### src/rtl/reg_read_stage_pkg.sv
// ---------------------------------------------------------------------------
// reg_read_stage_pkg
// Shared definitions for the decode/register-read stage of the R-type
// datapath: data and register-address widths, instruction field positions,
// the R-type opcode, the supported funct codes, and a helper that decides
// whether an instruction word is a supported R-type.
// ---------------------------------------------------------------------------
package reg_read_stage_pkg;

    localparam int DATA_W   = 32;
    localparam int ADDR_W   = 5;
    localparam int NUM_REGS = 32;

    // Instruction field positions (least significant bit of each field)
    localparam int OPCODE_LSB = 26;
    localparam int RS_LSB     = 21;
    localparam int RT_LSB     = 16;
    localparam int RD_LSB     = 11;
    localparam int SHAMT_LSB  = 6;
    localparam int FUNCT_LSB  = 0;

    localparam int OPCODE_W = 6;
    localparam int SHAMT_W  = 5;
    localparam int FUNCT_W  = 6;

    localparam logic [OPCODE_W-1:0] OPCODE_RTYPE = 6'b000000;

    typedef enum logic [FUNCT_W-1:0] {
        FUNCT_ADDU = 6'b001001,
        FUNCT_SUBU = 6'b001010,
        FUNCT_SLL  = 6'b100001,
        FUNCT_SLLV = 6'b110101
    } funct_e;

    // True only for an R-type opcode carrying one of the supported funct codes
    function automatic logic is_supported_rtype(
        input logic [OPCODE_W-1:0] opcode,
        input logic [FUNCT_W-1:0]  funct
    );
        logic funct_ok;
        funct_ok = 1'b0;
        case (funct)
            FUNCT_ADDU, FUNCT_SUBU, FUNCT_SLL, FUNCT_SLLV: funct_ok = 1'b1;
            default:                                       funct_ok = 1'b0;
        endcase
        return (opcode == OPCODE_RTYPE) && funct_ok;
    endfunction

endpackage

### src/rtl/reg_read_stage_if.sv
// ---------------------------------------------------------------------------
// reg_read_stage_if
// Bundles every handshake and bus signal of the register-read stage.
//   Upstream:  in_valid, in_ready, instr
//   Writeback: wb_en, wb_addr, wb_data
//   To ALU:    out_valid, out_ready, Rs_data, Rt_data, shamt, funct,
//              rd_addr, illegal
// Modports:
//   slave  - the register-read stage itself
//   master - the environment (fetch, writeback and ALU side)
// ---------------------------------------------------------------------------
interface reg_read_stage_if;
    import reg_read_stage_pkg::*;

    logic                in_valid;
    logic                in_ready;
    logic [DATA_W-1:0]   instr;

    logic                wb_en;
    logic [ADDR_W-1:0]   wb_addr;
    logic [DATA_W-1:0]   wb_data;

    logic                out_valid;
    logic                out_ready;
    logic [DATA_W-1:0]   Rs_data;
    logic [DATA_W-1:0]   Rt_data;
    logic [SHAMT_W-1:0]  shamt;
    logic [FUNCT_W-1:0]  funct;
    logic [ADDR_W-1:0]   rd_addr;
    logic                illegal;

    modport slave (
        input  in_valid, instr, wb_en, wb_addr, wb_data, out_ready,
        output in_ready, out_valid, Rs_data, Rt_data, shamt, funct,
               rd_addr, illegal
    );

    modport master (
        output in_valid, instr, wb_en, wb_addr, wb_data, out_ready,
        input  in_ready, out_valid, Rs_data, Rt_data, shamt, funct,
               rd_addr, illegal
    );

endinterface

### src/rtl/reg_read_stage_reg_file.sv
// ---------------------------------------------------------------------------
// reg_file
// 32 x 32-bit register file with two combinational read ports and one
// synchronous write port. Register 0 always reads zero and ignores writes.
// A synchronous active-low reset clears every register.
// Ports:
//   clk, rst_n              clock, synchronous active-low clear
//   rd_addr_a / rd_data_a   read port A (combinational)
//   rd_addr_b / rd_data_b   read port B (combinational)
//   wr_en, wr_addr, wr_data write port, takes effect at the rising edge
// ---------------------------------------------------------------------------
module reg_file
    import reg_read_stage_pkg::*;
(
    input  logic              clk,
    input  logic              rst_n,
    input  logic [ADDR_W-1:0] rd_addr_a,
    output logic [DATA_W-1:0] rd_data_a,
    input  logic [ADDR_W-1:0] rd_addr_b,
    output logic [DATA_W-1:0] rd_data_b,
    input  logic              wr_en,
    input  logic [ADDR_W-1:0] wr_addr,
    input  logic [DATA_W-1:0] wr_data
);

    logic [DATA_W-1:0] regs_q [NUM_REGS];
    logic [DATA_W-1:0] regs_d [NUM_REGS];

    // Next array contents: copy the current contents, then apply the single
    // write. Writes aimed at register 0 are dropped here so it never holds
    // anything but zero.
    always_comb begin
        for (int i = 0; i < NUM_REGS; i++) begin
            regs_d[i] = regs_q[i];
        end
        if (wr_en && (wr_addr != '0)) begin
            regs_d[wr_addr] = wr_data;
        end
    end

    // Array storage; reset wins over any write presented in the same cycle.
    always_ff @(posedge clk) begin
        if (!rst_n) begin
            for (int i = 0; i < NUM_REGS; i++) begin
                regs_q[i] <= '0;
            end
        end else begin
            regs_q <= regs_d;
        end
    end

    // Read ports return the stored (pre-write) value; register 0 is forced
    // to zero at the read mux as well.
    assign rd_data_a = (rd_addr_a == '0) ? '0 : regs_q[rd_addr_a];
    assign rd_data_b = (rd_addr_b == '0) ? '0 : regs_q[rd_addr_b];

endmodule

### src/rtl/reg_read_stage.sv
// ---------------------------------------------------------------------------
// reg_read_stage
// Decode/register-read stage ahead of the ALU. Accepts an instruction over a
// valid/ready handshake, splits it into fields, reads Rs and Rt from the
// register file and captures everything into a single output slot. Also
// owns the register-file write port driven by writeback.
// Ports:
//   clk    clock, all state updates on the rising edge
//   rst_n  synchronous active-low reset (clears slot and register file)
//   bus    reg_read_stage_if.slave: upstream handshake + instr, writeback
//          port, and the output slot towards the ALU
// Configuration macro:
//   REG_BYPASS_EN  when defined, a writeback to rs/rt in the same cycle as an
//                  accept is forwarded into the captured operand
//                  (write-first). When undefined, the captured operand is the
//                  pre-write array value (read-first).
// ---------------------------------------------------------------------------
module reg_read_stage
    import reg_read_stage_pkg::*;
(
    input  logic           clk,
    input  logic           rst_n,
    reg_read_stage_if.slave bus
);

    logic [OPCODE_W-1:0] opcode_field;
    logic [ADDR_W-1:0]   rs_field;
    logic [ADDR_W-1:0]   rt_field;
    logic [ADDR_W-1:0]   rd_field;
    logic [SHAMT_W-1:0]  shamt_field;
    logic [FUNCT_W-1:0]  funct_field;

    logic [DATA_W-1:0]   rf_rs_data;
    logic [DATA_W-1:0]   rf_rt_data;
    logic [DATA_W-1:0]   rs_value;
    logic [DATA_W-1:0]   rt_value;

    logic                accept;

    logic                out_valid_q, out_valid_d;
    logic [DATA_W-1:0]   rs_data_q,   rs_data_d;
    logic [DATA_W-1:0]   rt_data_q,   rt_data_d;
    logic [SHAMT_W-1:0]  shamt_q,     shamt_d;
    logic [FUNCT_W-1:0]  funct_q,     funct_d;
    logic [ADDR_W-1:0]   rd_addr_q,   rd_addr_d;
    logic                illegal_q,   illegal_d;

    assign opcode_field = bus.instr[OPCODE_LSB +: OPCODE_W];
    assign rs_field     = bus.instr[RS_LSB     +: ADDR_W];
    assign rt_field     = bus.instr[RT_LSB     +: ADDR_W];
    assign rd_field     = bus.instr[RD_LSB     +: ADDR_W];
    assign shamt_field  = bus.instr[SHAMT_LSB  +: SHAMT_W];
    assign funct_field  = bus.instr[FUNCT_LSB  +: FUNCT_W];

    reg_file u_reg_file (
        .clk       (clk),
        .rst_n     (rst_n),
        .rd_addr_a (rs_field),
        .rd_data_a (rf_rs_data),
        .rd_addr_b (rt_field),
        .rd_data_b (rf_rt_data),
        .wr_en     (bus.wb_en),
        .wr_addr   (bus.wb_addr),
        .wr_data   (bus.wb_data)
    );

    // Operand selection. With bypass enabled a same-cycle writeback to a
    // nonzero rs/rt overrides the array value; register 0 is never bypassed
    // because writes to it never land.
`ifdef REG_BYPASS_EN
    always_comb begin
        rs_value = rf_rs_data;
        rt_value = rf_rt_data;
        if (bus.wb_en && (bus.wb_addr == rs_field) && (rs_field != '0)) begin
            rs_value = bus.wb_data;
        end
        if (bus.wb_en && (bus.wb_addr == rt_field) && (rt_field != '0)) begin
            rt_value = bus.wb_data;
        end
    end
`else
    always_comb begin
        rs_value = rf_rs_data;
        rt_value = rf_rt_data;
    end
`endif

    // The slot can take a new instruction when it is empty or being drained
    // this very cycle, which gives one instruction per cycle when the ALU
    // keeps out_ready high.
    assign bus.in_ready = !out_valid_q || bus.out_ready;
    assign accept       = bus.in_valid && bus.in_ready;

    // Slot next-state: load everything on accept; on a drain without a new
    // accept only out_valid drops and the data fields keep their last value.
    // While stalled nothing changes, so later register writes cannot disturb
    // the captured operands.
    always_comb begin
        out_valid_d = out_valid_q;
        rs_data_d   = rs_data_q;
        rt_data_d   = rt_data_q;
        shamt_d     = shamt_q;
        funct_d     = funct_q;
        rd_addr_d   = rd_addr_q;
        illegal_d   = illegal_q;
        if (accept) begin
            out_valid_d = 1'b1;
            rs_data_d   = rs_value;
            rt_data_d   = rt_value;
            shamt_d     = shamt_field;
            funct_d     = funct_field;
            rd_addr_d   = rd_field;
            illegal_d   = !is_supported_rtype(opcode_field, funct_field);
        end else if (out_valid_q && bus.out_ready) begin
            out_valid_d = 1'b0;
        end
    end

    // Slot registers; reset discards any pending instruction without a
    // handshake.
    always_ff @(posedge clk) begin
        if (!rst_n) begin
            out_valid_q <= 1'b0;
            rs_data_q   <= '0;
            rt_data_q   <= '0;
            shamt_q     <= '0;
            funct_q     <= '0;
            rd_addr_q   <= '0;
            illegal_q   <= 1'b0;
        end else begin
            out_valid_q <= out_valid_d;
            rs_data_q   <= rs_data_d;
            rt_data_q   <= rt_data_d;
            shamt_q     <= shamt_d;
            funct_q     <= funct_d;
            rd_addr_q   <= rd_addr_d;
            illegal_q   <= illegal_d;
        end
    end

    assign bus.out_valid = out_valid_q;
    assign bus.Rs_data   = rs_data_q;
    assign bus.Rt_data   = rt_data_q;
    assign bus.shamt     = shamt_q;
    assign bus.funct     = funct_q;
    assign bus.rd_addr   = rd_addr_q;
    assign bus.illegal   = illegal_q;

endmodule

### src/flat_wrapper.sv
// flat-port wrapper written by rule: the top's interface ports become plain ports
module reg_read_stage_flat import reg_read_stage_pkg::*;
  (clk, rst_n, bus_in_valid, bus_instr, bus_wb_en, bus_wb_addr, bus_wb_data, bus_out_ready, bus_in_ready, bus_out_valid, bus_Rs_data, bus_Rt_data, bus_shamt, bus_funct, bus_rd_addr, bus_illegal);
  reg_read_stage_if bus_i ();
  input  logic clk;
  input  logic rst_n;
  input wire logic [$bits(bus_i.in_valid)-1:0] bus_in_valid;
  input wire logic [$bits(bus_i.instr)-1:0] bus_instr;
  input wire logic [$bits(bus_i.wb_en)-1:0] bus_wb_en;
  input wire logic [$bits(bus_i.wb_addr)-1:0] bus_wb_addr;
  input wire logic [$bits(bus_i.wb_data)-1:0] bus_wb_data;
  input wire logic [$bits(bus_i.out_ready)-1:0] bus_out_ready;
  output wire logic [$bits(bus_i.in_ready)-1:0] bus_in_ready;
  output wire logic [$bits(bus_i.out_valid)-1:0] bus_out_valid;
  output wire logic [$bits(bus_i.Rs_data)-1:0] bus_Rs_data;
  output wire logic [$bits(bus_i.Rt_data)-1:0] bus_Rt_data;
  output wire logic [$bits(bus_i.shamt)-1:0] bus_shamt;
  output wire logic [$bits(bus_i.funct)-1:0] bus_funct;
  output wire logic [$bits(bus_i.rd_addr)-1:0] bus_rd_addr;
  output wire logic [$bits(bus_i.illegal)-1:0] bus_illegal;
  assign bus_i.in_valid = bus_in_valid;
  assign bus_i.instr = bus_instr;
  assign bus_i.wb_en = bus_wb_en;
  assign bus_i.wb_addr = bus_wb_addr;
  assign bus_i.wb_data = bus_wb_data;
  assign bus_i.out_ready = bus_out_ready;
  assign bus_in_ready = bus_i.in_ready;
  assign bus_out_valid = bus_i.out_valid;
  assign bus_Rs_data = bus_i.Rs_data;
  assign bus_Rt_data = bus_i.Rt_data;
  assign bus_shamt = bus_i.shamt;
  assign bus_funct = bus_i.funct;
  assign bus_rd_addr = bus_i.rd_addr;
  assign bus_illegal = bus_i.illegal;
  reg_read_stage u_core (.clk(clk), .rst_n(rst_n), .bus(bus_i));
endmodule
### config.mk
export PLATFORM = asap7
export DESIGN_NAME = reg_read_stage_flat
export DESIGN_NICKNAME = d
export VERILOG_FILES = /design/src/rtl/reg_read_stage_pkg.sv /design/src/rtl/reg_read_stage_if.sv /design/src/rtl/reg_read_stage_reg_file.sv /design/src/rtl/reg_read_stage.sv /design/src/flat_wrapper.sv
export SDC_FILE = /design/constraint.sdc
export NUM_CORES = 2
export LEC_CHECK = 0
export BUFFER_PORTS_ARGS = -buffer_cell BUFx4_ASAP7_75t_R
export CORE_MARGIN = 2
export CORE_UTILIZATION = 50
export CORNER = TC
export CTS_BUF_LIST = BUFx8_ASAP7_75t_R
export DETAILED_ROUTE_END_ITERATION = 12
export GPL_TIMING_DRIVEN = 0
export PLACE_DENSITY = 0.74
export SKIP_LAST_GASP = 1
export SLEW_MARGIN = 10
export SYNTH_ARGS = -nofsm -noshare
export SYNTH_HDL_FRONTEND = slang
export SYNTH_SLANG_ARGS = --single-unit
### constraint.sdc
# times in ps, capacitances in fF
create_clock -name clk -period 449 [get_ports clk]
set_input_delay 67.35 -clock clk [delete_from_list [all_inputs] [get_ports clk]]
set_output_delay 67.35 -clock clk [all_outputs]
set_load 2 [all_outputs]
## Yosys cells after proc, flatten, opt, wreduce, memory -nomap -nowiden

Cells that the tools add are included.

- Word-level logic and storage cells: 79
- Output and inout port bits: 83
- Register bits after elaboration: 1,106

- Magnitude comparators: 4
- Reduce and logical (&&, ||, !) cells: 14
- Multiplexer cells: 15
- Bitwise operators: 3
- Eq/ne operators: 4

Operators with widths:

| operator | count |
|---|---|
| bitwise mux 1024 bit | 1 |
| binary-select mux 32 bit (select 5 bit) | 2 |
| 2-to-1 mux 32 bit | 7 |
| demux 32 bit (select 5 bit) | 1 |
| >= comparator 6 bit, second input constant | 3 |
| inverter 5 -> 6 bit | 3 |
| equality test 6 x 4 -> 1 bit, second input constant | 2 |
| equality test 6 bit, second input constant | 2 |
| zero test 5 bit | 2 |
| zero test 6 bit | 1 |
| < comparator 6 x 1 -> 1 bit, second input constant | 1 |
| logical AND 1 bit | 5 |
| nonzero test 5 bit | 1 |
| 2-to-1 mux 1 bit | 4 |
| OR reduction 4 bit | 1 |
| zero test 1 bit | 2 |
| nonzero test 2 bit | 1 |
| logical OR 1 bit | 1 |

## Depth between registers and ports, before layout

- Word-level depth: 6
- Mapped depth: 10

## Cells and area by module

From an unflattened synthesis, not the netlist that was laid out.

- Cell total of the unflattened synthesis: 7,438
- Area total of the unflattened synthesis: 918.001 µm²

By module, submodules not included:

| module | sequential area each (µm²) | area an instance (µm²) | instances | cells each |
|---|---|---|---|---|
| reg_file | 289.267 | 870.732 | 1 | 7,072 |
| reg_read_stage | 23.911 | 47.268 | 1 | 366 |

## Worst setup path after synthesis

No wires, ideal clock.

- Kind: input port to flip-flop
- From: in bus_instr[22]
- To: reg u_core.rs_data_q[24] (netlist: u_core.bus.Rs_data[24])
- Setup slack: 142.0 ps
- Path buffers: 3
- Data arrival time: 289.0 ps
- Stages on the path: 8
- Cells stage by stage: BUFx3 BUFx2 AND2x2 BUFx2 AOI22x1 AND3x1 OA211x2 OA21x2

- Word-level cells in the longest chain between the ends: 5
- Elaborated cells on any way between the ends: 6
- Those cells by class: mux: 4; bitwise: 1; reduce/logical: 1

Ends and longest elaborated chain:

| element | line | source |
|---|---|---|
| from (decl) | flat_wrapper.sv:8 | `input wire logic [$bits(bus_i.instr)-1:0] bus_instr;` |
| inverter 5 -> 6 bit (implied by the code) | reg_read_stage_reg_file.sv:54 | `assign rd_data_a = (rd_addr_a == '0) ? '0 : regs_q[rd_addr_a];` |
| binary-select mux 32 bit (select 5 bit) | reg_read_stage_reg_file.sv:54 |  |
| 2-to-1 mux 32 bit (implied by the code) (2 in series) | reg_read_stage_reg_file.sv:54 |  |
| 2-to-1 mux 32 bit * | reg_read_stage_reg_file.sv:54 |  |
| to (signal assigned) | reg_read_stage.sv:132 | `rs_data_q <= rs_data_d;` |
| to (decl) | reg_read_stage.sv:41 | `logic [DATA_W-1:0] rs_data_q, rs_data_d;` |

Mark *: on every way between the ends. The rest lies on a longest branch, timed or not. The select of a mux whose other input is x is not followed.
A chain may end at the register's enable or synchronous reset.

## Worst setup path after layout

- From: in bus_instr[22]
- To: reg u_core.rs_data_q[18] (netlist: u_core.bus.Rs_data[18])

The elaborated chain is that of the path after synthesis.

==> flow_summary.json <==
{
  "status": "completed",
  "end_kind": "flip-flop",
  "fin_util_pct": 54.0,
  "synth_fa_ha_area_share_pct": 0,
  "grt_max_degree": 17,
  "antenna_cells": 0,
  "leakage_nw": 925,
  "critPathKind": "in2reg",
  "post-route-min-period_ps": 363,
  "final_common_cell": "OA211x2",
  "clockBufferDepth": 3,
  "register_area_um2": 313,
  "vias": 89700,
  "hold_viol_final": 0,
  "required_ps": 554,
  "wl_um": 44900,
  "syn_to_final_growth_pct": 7.09,
  "clk_pin_slew_ps": 16,
  "fillers": 9187,
  "yosys.area_share.simple_pct": 19.3,
  "post-place-ws_ps": 6.05,
  "die_x_um": 46.4,
  "cts_tree": "done",
  "wl_per_cell_um": 5.48,
  "synthCells": 7374,
  "wl_m4_um": 11600,
  "finalNetCount": 7771,
  "dp_hpwl_um": 33600,
  "die_area_um2": 2150,
  "instances_no_fill": 8191,
  "ys_seq_area_share_pct": 34.9,
  "grtUsageTotal_pct": 23.4,
  "synth_xor_area_share_pct": 0,
  "critPathLaunchType": "primary input",
  "grt_remaining_overflow": 0,
  "max_clock_freq_mhz": 2750,
  "relSlewSlack_pct": 42.3,
  "clock-sinks": 1074,
  "total_power_mw": 6.68,
  "port-buffer-count": 150,
  "grt_pass1_wl_um": 56700,
  "layout_common_cells": "OA211x2 (1614), NAND2x1 (1308), DFFHQNx1 (1074), AO21x1 (812), BUFx2 (764)",
  "final_max_slew_viol_count": 0,
  "route.m3.wl_um": 17100,
  "synth-compound-area-share_pct": 35.6,
  "hold_buffers": 36,
  "rsz0062_at_grt": "no",
  "setup_violations": 0,
  "worstPathArrival_ps": 468,
  "final_area_um2": 962,
  "routed_via_density": 10.9,
  "place_area_um2": 925,
  "fin_ws_ps": 85.5,
  "cpPeakStageDelay_ps": 85,
  "cts_setup_buffers": 0,
  "layout-drive-gt1-share_pct": 43.1,
  "syn_avg_cell_area_um2": 0.122,
  "first_global_vias": 69000,
  "netlist_area_um2": 898,
  "post-route-drc-count": 0,
  "whs_ps": 13.2,
  "root_buffer": "BUFx8",
  "synth.ff_latch_count": 1074,
  "finalSetupTns_ps": 0,
  "fin_crit_sh_pct": 81.0,
  "synth-async-reset-ratio_pct": 0,
  "multiInputGateArea_um2": 493,
  "crit_fanout": 10,
  "io_pins": 157,
  "cts_made_buffers": 135,
  "die_y_um": 46.4,
  "rows": 156,
  "start_util_pct": 50.4,
  "placed_cells": 7915,
  "hp-class": "in2reg",
  "crit_path_frequent_cell": "BUFx3",
  "place_congestion": 0.805,
  "h-tree-depth": 4,
  "powerDensity_nw_per_um2": 6950,
  "ctsResizeCount": 0,
  "detail-route-antenna-nets": 0,
  "critical_path.cell_chain": "BUFx3, BUFx3, NOR2x1, BUFx2, AOI22x1, AO32x1, OA21x2, OA211x2",
  "synth_comb_area_leader": "compound AO/OA/AOI/OAI gates",
  "cap_violations": 0,
  "synth-main-ff-cell": "DFFHQNx1",
  "first_pass_iters": 8,
  "m2Wirelength_um": 10800,
  "insertion_delay_ps": 116,
  "synth_warnings": 1,
  "synthesis.nets": 7448,
  "synth.distinct_cells": 32,
  "skew_ps": 9.55,
  "first_iter_violations": 3700,
  "critPathSlowestCell": "BUFx2",
  "worst_pin_slew_ps": 185,
  "core_um2": 1780,
  "peakVddDrop_v": 0.00274
}
-- synthesized netlist by cell type, drive strengths merged, types with 68 or more instances --
library cell  count  area, um^2
OR2              68        5.95
INV             573        25.2
NAND2          1308         114
AO21            812        71.0
DFFHQN         1074         313
OA21            152        15.5
AOI22            87        12.7
OA211          1614         188
OR3             135        11.8
BUF             850        66.5
AND2            258        22.6
AO32             76        8.86
-- registers in the layout, indices dropped and copies added (netlist names) --
signal,flops
u_core.u_reg_file.regs_q,992
u_core.bus.Rs_data,32
u_core.bus.Rt_data,32
u_core.bus.funct,6
u_core.bus.rd_addr,5
u_core.bus.shamt,5
u_core.bus.illegal,1
u_core.bus.out_valid,1
-- worst paths after layout --
path | start | end | slack, ps | depth (start not counted)
hold reg to reg | u_core.bus.Rt_data[16]$_SDFFE_PN0P_ | u_core.bus.Rt_data[16]$_SDFFE_PN0P_ | 64 | 2
setup / recovery | bus_instr[22] | u_core.bus.Rs_data[18]$_SDFFE_PN0P_ | 86 | 8
hold / removal | bus_wb_data[24] | u_core.u_reg_file.regs_q[984]$_SDFFE_PN0P_ | 13 | 3
setup reg to reg | u_core.bus.out_valid$_SDFFE_PN0P_ | u_core.bus.Rs_data[3]$_SDFFE_PN0P_ | 100 | 7
-- routing by layer --
metal | track usage [%] | part of all wire [%]
M2 | 42.7 | 24
M3 | 38.4 | 38
M4 | 22.7 | 26
M5 | 13.4 | 10
M6 | 1.29 | 2.1
M7 | 0.0460 | 0.085
-- cell type report --
cell class                 count  area share (%)
clock buffer                 177            3.22
inverter                     573            2.61
tap                          391            1.19
timing repair buffer         186            1.86
multi-input combinational   4877            51.3
sequential                  1074            32.6
buffer                       850            6.91
clock inverter                63           0.349
-- power by group --
| group | leakage, nW | internal [mW] | total [mW] | switching [mW] |
|---|---|---|---|---|
| logic | 644 | 0.447 | 1.23 | 0.787 |
| registers | 236 | 2.92 | 2.95 | 0.0371 |
| clock network | 44.9 | 1.36 | 2.50 | 1.14 |
-- cells by family after synthesis --
family	count (synthesis)
and+or+nand+nor	1964
buffers and inverters	1423
AOI/OAI and AO/OA	2913
DFF	1074
-- critical path: cells and delay by family --
family	cells	cell delay [ps]
compound gates	4	155
simple gates	1	81
buf+inv	3	145
Power figures use the tool's default switching activity.
